File: src/rtl/matchk_mac.sv
// Registered DW-bit multiply-accumulate; product and sum wrap at DW bits.
// Latency: acc updates on the clock edge after en/clr is sampled.
// Backpressure: none; clr has priority over en.
module matchk_mac #(
  parameter int DW = 32
) (
  input  logic          clk,
  input  logic          rst_n,
  input  logic          clr,
  input  logic          en,
  input  logic [DW-1:0] a,
  input  logic [DW-1:0] b,
  output logic [DW-1:0] acc
);

  // Low DW bits of the product are identical for signed and unsigned operands
  logic [DW-1:0] prod;
  assign prod = a * b;

  // Accumulator: clear wins over accumulate
  always_ff @(posedge clk or negedge rst_n) begin
    if (!rst_n) begin
      acc <= '0;
    end else if (clr) begin
      acc <= '0;
    end else if (en) begin
      acc <= acc + prod;
    end
  end

endmodule

File: config.mk
export PLATFORM = asap7
export DESIGN_NAME = matchk_mac
export DESIGN_NICKNAME = d
export VERILOG_FILES = /design/src/rtl/matchk_mac.sv
export SDC_FILE = /design/constraint.sdc
export NUM_CORES = 1
export LEC_CHECK = 0
export CAP_MARGIN = 20
export CORE_ASPECT_RATIO = 1.4
export CORE_MARGIN = 1.2
export CORE_UTILIZATION = 40
export CORNER = BC
export DETAILED_ROUTE_END_ITERATION = 12
export DONT_BUFFER_PORTS = 1
export PLACE_DENSITY = 0.55
export SLEW_MARGIN = 20
export SYNTH_ARGS = -nofsm -noshare
export SYNTH_HDL_FRONTEND = slang
export SYNTH_SLANG_ARGS = --single-unit
File: constraint.sdc
# times in ps, capacitances in fF
create_clock -name clk -period 2150 [get_ports clk]
set_clock_uncertainty 10 [all_clocks]
set_input_delay 537.5 -clock clk [delete_from_list [all_inputs] [get_ports clk]]
set_output_delay 537.5 -clock clk [all_outputs]
set_load 0.5 [all_outputs]
==> out/qor.csv, run 1 <==
metric,value,unit
status,finished clean,
top-count cell post-synth,INVx1,
storage element area,12.1,sq um
synth top area cells,"FAx1 36%, AND2x2 16%, INVx1 11%",
core area,609,sq um
WL final,6.16,mm
1st-pass router iterations,4,
Antenna Violating Nets Remaining,0,
crit path max fanout,25,
period utilisation layout,56.4,%
htree depth,2,
final setup TNS,0,ps
port bufs,0,
Avg WL per Cell,2.60,um
share of the synthesized area in the top cell type,35.6,%
vias after detailed routing,15900,
Yosys reg bits,32,
critical path launch point type,input pin,
total gr overflow,0,
nets,2647,
count of cell types in the netlist,36,
Die Height,31.8,um
Final min period,1213,ps
mapped cell area,246,sq um
Critical Path End Type,flip-flop,
DRT iter0 DRCs,322,
Reg with most FFs,acc,
number of hold buffers added after cts,0,
worst skew pair latency,40,ps
CTS buffer count,5,
dpl hpwl,5.27,mm
n_diodes,0,
vias in the first global route,16400,
Clock transition at path regs,12,ps
Synth area leader,FAx1,
Placer Congestion,0.587,
Max clock buf depth,2,
Layout area overhead,0.302,%
cell count after synthesis,2222,
post-synthesis async set-or-reset flop share,100,%
Hold Path Depth,1,
worst-margin pin slew,141,ps
Post-CTS Resized,0,
Largest register FFs,32,
TritonCTS clock tree,built,
fmax,825,MHz
MaxCap Viol Count,0,
vias per cell,6.72,
share of cells above drive strength 1,35.6,%
FILL cells,3218,
Cell Rows,108,
WP data required,2166,ps
Clock Sinks,32,
drt drc,0,
max-slew violations,0,
setup violators final,0,
full die area,742,sq um
"top cells by count, synth","612 x INVx1, 457 x AND2x2, 429 x FAx1",
Rel. slew slack,55.9,%
final hold vios,0,
"Arr. time, crit path",1229,ps
Initial Util,40.4,%
total number of yosys warnings,1,
area occupied by multi-input gates,199,sq um
reg2reg path depth,22,
sequential share of the synthesized area,4.93,%
Hold Crit Class,flip-flop to flip-flop,
CTS Root Cell,BUFx8,
# IOs,100,
Most used DFF post-synth,DFFASRHQNx1,
Regs by FF count,acc (32),
Die X-Extent,23.4,um
Crit Path Class,input pin to flip-flop,
pin count of the biggest net entering global routing,44,
setup bufs post-CTS,0,
first-pass GRT wire length,9.51,mm
synthesized area per cell,0.111,sq um
RSZ-0062 raised after global routing,no,
GRT Overall Usage,10.4,%
## cell usage in the layout (no fill, tap or decap), drive strengths merged, types with 14 or more instances in the layout
cell type,synthesis,layout
AND2,457,457
AND3,20,20
AO21,19,19
AO22,22,22
DFFASRHQN,32,32
FA,429,429
INV,612,614
MAJ,29,29
NAND2,132,132
NOR2,43,43
OA21,14,14
OR2,19,19
TIEHI,1,32
XNOR2,142,142
XOR2,80,80
## layer usage
| layer | GRT usage [%] | routed length [um] | up-vias |
|---|---|---|---|
| M6 | 0 | 0 | 4 |
| M5 | 2.65 | 256 | 4 |
| M1 | - | - | 5147 |
| M4 | 2.26 | 477 | 123 |
| M7 | 0 | 3 | - |
| M2 | 20.0 | 1840 | 9814 |
| M3 | 25.0 | 3590 | 817 |
## final cells by class
| class | instances | area share (%) |
|---|---|---|
| tie | 32 | 0.567 |
| tap | 216 | 2.55 |
| clock buffer | 6 | 0.449 |
| sequential | 32 | 4.91 |
| inverter | 612 | 10.8 |
| multi-input combinational | 1467 | 80.6 |
| clock inverter | 2 | 0.0649 |
## metrics by stage
step	worst slack, ps	hold slack [ps]	cells	utilization, %	cell area (sq um)
3_3_place_gp	910	40.0	2359	40.3	246
4_1_cts	947	40.6	2367	40.5	247
3_5_place_dp	905	40.3	2359	40.3	246
2_1_floorplan	889	35.6	2253	-	248
5_1_grt	919	43.8	2367	40.5	247
6_report	937	40.8	2367	40.5	247
## worst paths after layout
check                                     from                  end  slack, ps
min reg2reg                acc[23]$_DFFE_PN0P_  acc[23]$_DFFE_PN0P_         41
max reg2reg                 acc[8]$_DFFE_PN0P_  acc[29]$_DFFE_PN0P_       1428
min in group asynchronous                rst_n  acc[24]$_DFFE_PN0P_        471
max                                       b[8]  acc[31]$_DFFE_PN0P_        937
min                        acc[23]$_DFFE_PN0P_  acc[23]$_DFFE_PN0P_         41
max in group asynchronous                rst_n   acc[2]$_DFFE_PN0P_       1641
## critical path, cell delays in order
cell     delay, ps
AND2x2          28
FAx1            40
INVx1           14
FAx1            42
INVx1           16
FAx1            34
INVx1           14
FAx1            59
INVx1           19
FAx1            36
INVx1           13
FAx1            41
INVx1           15
FAx1            31
INVx1           14
FAx1           103
XNOR2x2         37
OR3x1           23
OR2x2           17
OA211x2         24
OA31x2          20
XNOR2x2         20
AOI21x1          8
## logic make-up after synthesis
| family | Yosys count | synth area share (%) |
|---|---|---|
| XOR/XNOR | 222 | 14.5 |
| adder cells (fa/ha/maj) | 458 | 37.1 |
| other | 1 | 0.0178 |
| AND/OR/NAND/NOR | 684 | 24.4 |
| AO/OA/AOI/OAI | 103 | 4.92 |
| buffers and inverters | 722 | 14.2 |
| flip-flops | 32 | 4.93 |
Power of run 1 is left out: the tool's default activity adds up to more than one toggle a clock period on the data nets, which glitch-free logic cannot reach.
==> run 2, diff against run 1 <==
==> constraint.sdc (replaced) <==
# times in ps, capacitances in fF
create_clock -name clk -period 1125 [get_ports clk]
set_clock_uncertainty 10 [all_clocks]
set_input_delay 281.25 -clock clk [delete_from_list [all_inputs] [get_ports clk]]
set_output_delay 281.25 -clock clk [all_outputs]
set_load 0.5 [all_outputs]
==> out/qor.csv, run 2 (synthesis results as in run 1) <==
metric,value,unit,change
CP max stage delay,88,ps,-15 ps
setup violators final,0,,unchanged
fmax,1050,MHz,
setup bufs post-CTS,0,,unchanged
"commonest non-fill, non-tap cell in the layout",INVx1,,
port bufs,0,,unchanged
Avg WL per Cell,2.60,um,-0.19%
TritonCTS clock tree,built,,
slowest CP cell,FAx1,,
Hold Crit Class,flip-flop to flip-flop,,
total gr overflow,0,,unchanged
share of cells above drive strength 1,35.5,%,about the same
# IOs,100,,unchanged
Regs by FF count,acc (32),,
drt drc,0,,unchanged
most frequent cells in the layout,"612 x INVx1, 457 x AND2x2, 429 x FAx1, 139 x XNOR2x2, 132 x NAND2x1",,
Max clock buf depth,2,,unchanged
Rel. slew slack,56.1,%,+0.28 points
Layout area overhead,0.284,%,about the same
crit-path cells,AND2x2 -> FAx1 -> FAx1 -> FAx1 -> INVx1 -> FAx1 -> INVx1 -> FAx1 -> INVx1 -> FAx1 -> INVx1 -> FAx1 -> INVx1 -> FAx1 -> XOR2x2 -> NAND2x1 -> OR3x1 -> OR2x2 -> OA211x2 -> OA31x2 -> XNOR2x2 -> AOI21x1,,
nets,2647,,unchanged
Die X-Extent,23.4,um,unchanged
worst skew pair latency,38,ps,about the same
n_diodes,0,,unchanged
Clock Sinks,32,,unchanged
Reg with most FFs,acc,,
CTS Root Cell,BUFx8,,
final hold vios,0,,unchanged
pin count of the biggest net entering global routing,44,,unchanged
WL final,6.15,mm,-0.23%
vias in the first global route,16200,,-1.0%
vias after detailed routing,15800,,-0.80%
Clock transition at path regs,11,ps,about the same
1st-pass router iterations,4,,unchanged
Largest register FFs,32,,unchanged
vias per cell,6.67,,-0.76%
WP data required,1138,ps,-1028 ps
Placer Congestion,0.607,,+3.5%
DRT iter0 DRCs,207,,-36%
full die area,742,sq um,unchanged
Top Family by Delay on Critical Path,adder cells,,
Placed Instances,2359,,unchanged
Cell Rows,108,,unchanged
crit path buf inv count,5,,-2
period utilisation layout,84.7,%,
status,finished clean,,
CTS buffer count,5,,unchanged
crit path max fanout,32,,+28%
Critical Path End Type,flip-flop,,
"most used cell, CP",FAx1,,
placed cell area,246,sq um,unchanged
max-slew violations,0,,unchanged
Post-CTS Resized,0,,unchanged
htree depth,2,,unchanged
Final min period,953,ps,
"Arr. time, crit path",966,ps,-263 ps
Initial Util,40.4,%,unchanged
core area,609,sq um,unchanged
Crit Path Class,input pin to flip-flop,,
final cell count without fillers,2366,,-0.042%
first-pass GRT wire length,9.42,mm,-0.95%
MaxCap Viol Count,0,,unchanged
worst-margin pin slew,140,ps,-0.887 ps
final setup TNS,0,ps,unchanged
Die Height,31.8,um,unchanged
Antenna Violating Nets Remaining,0,,unchanged
"Design Area, Final",247,sq um,about the same
number of hold buffers added after cts,0,,unchanged
critical path launch point type,input pin,,
GRT Overall Usage,10.3,%,-0.11 points
dpl hpwl,5.26,mm,-0.29%
RSZ-0062 raised after global routing,no,,
[run 2: cell types whose count changed in the layout (fill, tap and decap cells not counted), sizes merged]
cell | before | now
BUF | 6 | 7
INV | 614 | 612
[run 2: worst register-to-register path, delay by kind of cell, from the launching register on]
| kind | cells | stage delay (ps) |
|---|---|---|
| compound gates | 6 | 133 |
| xor+xnor | 2 | 62 |
| fa+ha+maj | 8 | 376 |
| buf+inv | 3 | 46 |
| flops | 1 | 57 |
| simple gates | 1 | 27 |
[run 2: worst paths after layout]
| kind | startpoint | to | cells past startpoint | slack [ps] |
|---|---|---|---|---|
| worst max-delay path | b[2] | acc[31]$_DFFE_PN0P_ | 22 | 172 |
| worst max register to register | acc[9]$_DFFE_PN0P_ | acc[29]$_DFFE_PN0P_ | 20 | 400 |
| worst min-delay path | acc[23]$_DFFE_PN0P_ | acc[23]$_DFFE_PN0P_ | 1 | 43 |
| max in group asynchronous | rst_n | acc[13]$_DFFE_PN0P_ | 0 | 870 |
| worst min register to register | acc[23]$_DFFE_PN0P_ | acc[23]$_DFFE_PN0P_ | 1 | 43 |
| min in group asynchronous | rst_n | acc[29]$_DFFE_PN0P_ | 0 | 216 |
[run 2: final cells by class]
type                       instances  area (sq um)
clock buffer                       7          1.22
fill                            3211           362
inverter                         612          26.8
multi-input combinational       1467           199
sequential                        32          12.1
tap                              216          6.30
tie                               32          1.40
[run 2: per-layer routing]
| metal | share of wire [%] | vias up | global-route usage (%) | wire length, um |
|---|---|---|---|---|
| M1 | - | 5143 | - | - |
| M2 | 30 | 9728 | 19.8 | 1850 |
| M3 | 59 | 806 | 25.2 | 3630 |
| M4 | 7.7 | 103 | 2.18 | 471 |
| M5 | 3.1 | 2 | 2.02 | 192 |
| M6 | 0 | 0 | 0 | 0 |
| M7 | 0 | - | 0 | 0 |
[run 2: through the flow]
stage | worst slack (ps) | util (%) | hold slack [ps]
floorplan | 120 | - | 35.6
global placement | 150 | 40.3 | 43.0
detailed placement | 144 | 40.3 | 42.4
CTS | 183 | 40.5 | 42.7
global route | 150 | 40.5 | 44.4
finish | 172 | 40.5 | 42.6
Power of run 2 is left out for the same reason.
==> run 3, diff against run 2 <==
--- a/config.mk
+++ b/config.mk
@@ -12,7 +12,7 @@
 export CORNER = BC
 export DETAILED_ROUTE_END_ITERATION = 12
 export DONT_BUFFER_PORTS = 1
-export PLACE_DENSITY = 0.55
+export PLACE_DENSITY = 0.57
 export SLEW_MARGIN = 20
 export SYNTH_ARGS = -nofsm -noshare
 export SYNTH_HDL_FRONTEND = slang
==> constraint.sdc (replaced) <==
# times in ps, capacitances in fF
create_clock -name clk -period 810 [get_ports clk]
set_clock_uncertainty 10 [all_clocks]
set_input_delay 202.5 -clock clk [delete_from_list [all_inputs] [get_ports clk]]
set_output_delay 202.5 -clock clk [all_outputs]
set_load 0.5 [all_outputs]
==> out/qor.csv, run 3 (synthesis results as in run 1) <==
metric,value,unit,change
status,finished with violations,,
failing checks,negative setup slack,,
DRT iter0 DRCs,229,,+11%
vias in the first global route,17500,,+7.8%
Critical Path End Type,flip-flop,,
worst-margin pin slew,104,ps,-36.4 ps
crit path max fanout,22,,-31%
Placed Instances,2494,,+5.7%
CTS buffer count,5,,unchanged
worst flop-to-flop path startpoint,acc[5]$_DFFE_PN0P_,,
vias per cell,6.60,,-1.1%
Largest register FFs,32,,unchanged
Hold Startpoint,acc[23]$_DFFE_PN0P_,,
"Arr. time, crit path",832,ps,-134 ps
Die X-Extent,23.4,um,unchanged
core area,609,sq um,unchanged
WL final,6.46,mm,+5.1%
Max clock buf depth,2,,unchanged
MaxCap Viol Count,0,,unchanged
GRT Overall Usage,11.0,%,+0.65 points
1st-pass router iterations,4,,unchanged
Clock Sinks,32,,unchanged
full die area,742,sq um,unchanged
Top Family by Delay on Critical Path,adder cells,,
pin count of the biggest net entering global routing,44,,unchanged
htree depth,2,,unchanged
Clock transition at path regs,14,ps,+2 ps
final setup TNS,-7.45,ps,-7.45 ps
Hold Crit Class,flip-flop to flip-flop,,
fmax,1220,MHz,
dpl hpwl,5.50,mm,+4.7%
Layout area overhead,6.15,%,
"most used cell, CP",FAx1,,
CTS Root Cell,BUFx8,,
max-slew violations,0,,unchanged
"commonest non-fill, non-tap cell in the layout",INVx1,,
setup violators final,1,,+1
Levels on crit path,26,,+18%
WP data required,825,ps,-313 ps
final hold vios,0,,unchanged
Final min period,817,ps,
Layout Utilization,42.9,%,+2.4 points
most frequent cells in the layout,"612 x INVx1, 450 x AND2x2, 429 x FAx1, 148 x BUFx3, 139 x XNOR2x2",,
Rel. slew slack,67.5,%,+11 points
n_diodes,0,,unchanged
crit path launch,b[10],,
Crit Path Class,input pin to flip-flop,,
"Design Area, Final",261,sq um,+5.8%
first-pass GRT wire length,9.95,mm,+5.7%
Avg WL per Cell,2.57,um,-1.2%
total gr overflow,0,,unchanged
drt drc,0,,unchanged
final cell count without fillers,2515,,+6.3%
worst skew pair latency,39,ps,about the same
# IOs,100,,unchanged
post-route setup slack,-7.45,ps,-180 ps
vias after detailed routing,16600,,+5.1%
reg2reg path depth,27,,+35%
number of hold buffers added after cts,0,,unchanged
reg2reg setup slack,147,ps,-253 ps
Regs by FF count,acc (32),,
critical path launch point type,input pin,,
Worst Setup EP,acc[31]$_DFFE_PN0P_,,
nets,2795,,+5.6%
Initial Util,40.4,%,unchanged
share of cells above drive strength 1,40.4,%,+4.9 points
Reg with most FFs,acc,,
Cell Rows,108,,unchanged
placed cell area,258,sq um,+5.0%
Placer Congestion,0.611,,+0.66%
Antenna Violating Nets Remaining,0,,unchanged
Die Height,31.8,um,unchanged
period utilisation layout,101,%,
RSZ-0062 raised after global routing,yes,,
CP max stage delay,49,ps,-39 ps
TritonCTS clock tree,built,,
crit path buf inv count,9,,+4
Reg-to-Reg End,acc[29]$_DFFE_PN0P_,,
slowest CP cell,FAx1,,
port bufs,0,,unchanged
## run 3: cell count changes in the layout (fill, tap and decap cells not counted), moves of 3 or more
cell	previous run	this run
AND2x2	457	450
NAND2x1	132	121
AND2x4	0	7
NAND2x2	0	11
AO22x2	1	4
AO22x1	21	18
BUFx3	0	148
## run 3: area by class of cell
cell class,instances,area (sq um)
Clock buffer,7,1.34
Clock inverter,1,0.102
Fill cell,3266,348
Inverter,612,26.8
Multi-Input combinational cell,1467,200
Sequential cell,32,12.1
Tap cell,216,6.30
Tie cell,32,1.40
Timing Repair Buffer,148,12.9
## run 3: how the worst min path moves through the flow
stage                                endpoint  slack [ps]  depth (start not counted)
after floorplan           acc[23]$_DFFE_PN0P_          36                          1
after global placement    acc[23]$_DFFE_PN0P_          42                          1
after detailed placement  acc[23]$_DFFE_PN0P_          42                          1
after CTS                 acc[23]$_DFFE_PN0P_          42                          1
after global routing      acc[23]$_DFFE_PN0P_          43                          1
final                     acc[23]$_DFFE_PN0P_          41                          1
## run 3: through the flow
step | worst slack [ps] | hold slack (ps)
after CTS | 0.159 | 42.3
after detailed placement | -47.9 | 42.1
after global placement | -45.5 | 41.6
after floorplan | -49.9 | 35.6
after global routing | -38.1 | 43.1
final | -7.45 | 41.3
## run 3: repair_timing
| item | 4_1_cts | 5_1_grt |
|---|---|---|
| setup buffers | 1 | 13 |
| endpoints found under the setup margin | 3 | 10 |
| pin swaps | 15 | 63 |
| resized for setup | 1 | 12 |
## run 3: per-layer routing
metal / vias up / track usage, % / wire, um / share of wire (%)
M1: 5440 / - / - / -
M2: 10100 / 18.6 / 1690 / 26
M3: 865 / 27.2 / 3880 / 60
M4: 186 / 2.03 / 432 / 6.7
M5: 2 / 4.60 / 452 / 7.0
M6: 2 / 0 / 0 / 0
M7: - / 0 / 6 / 0.093
Power of run 3 is left out for the same reason.
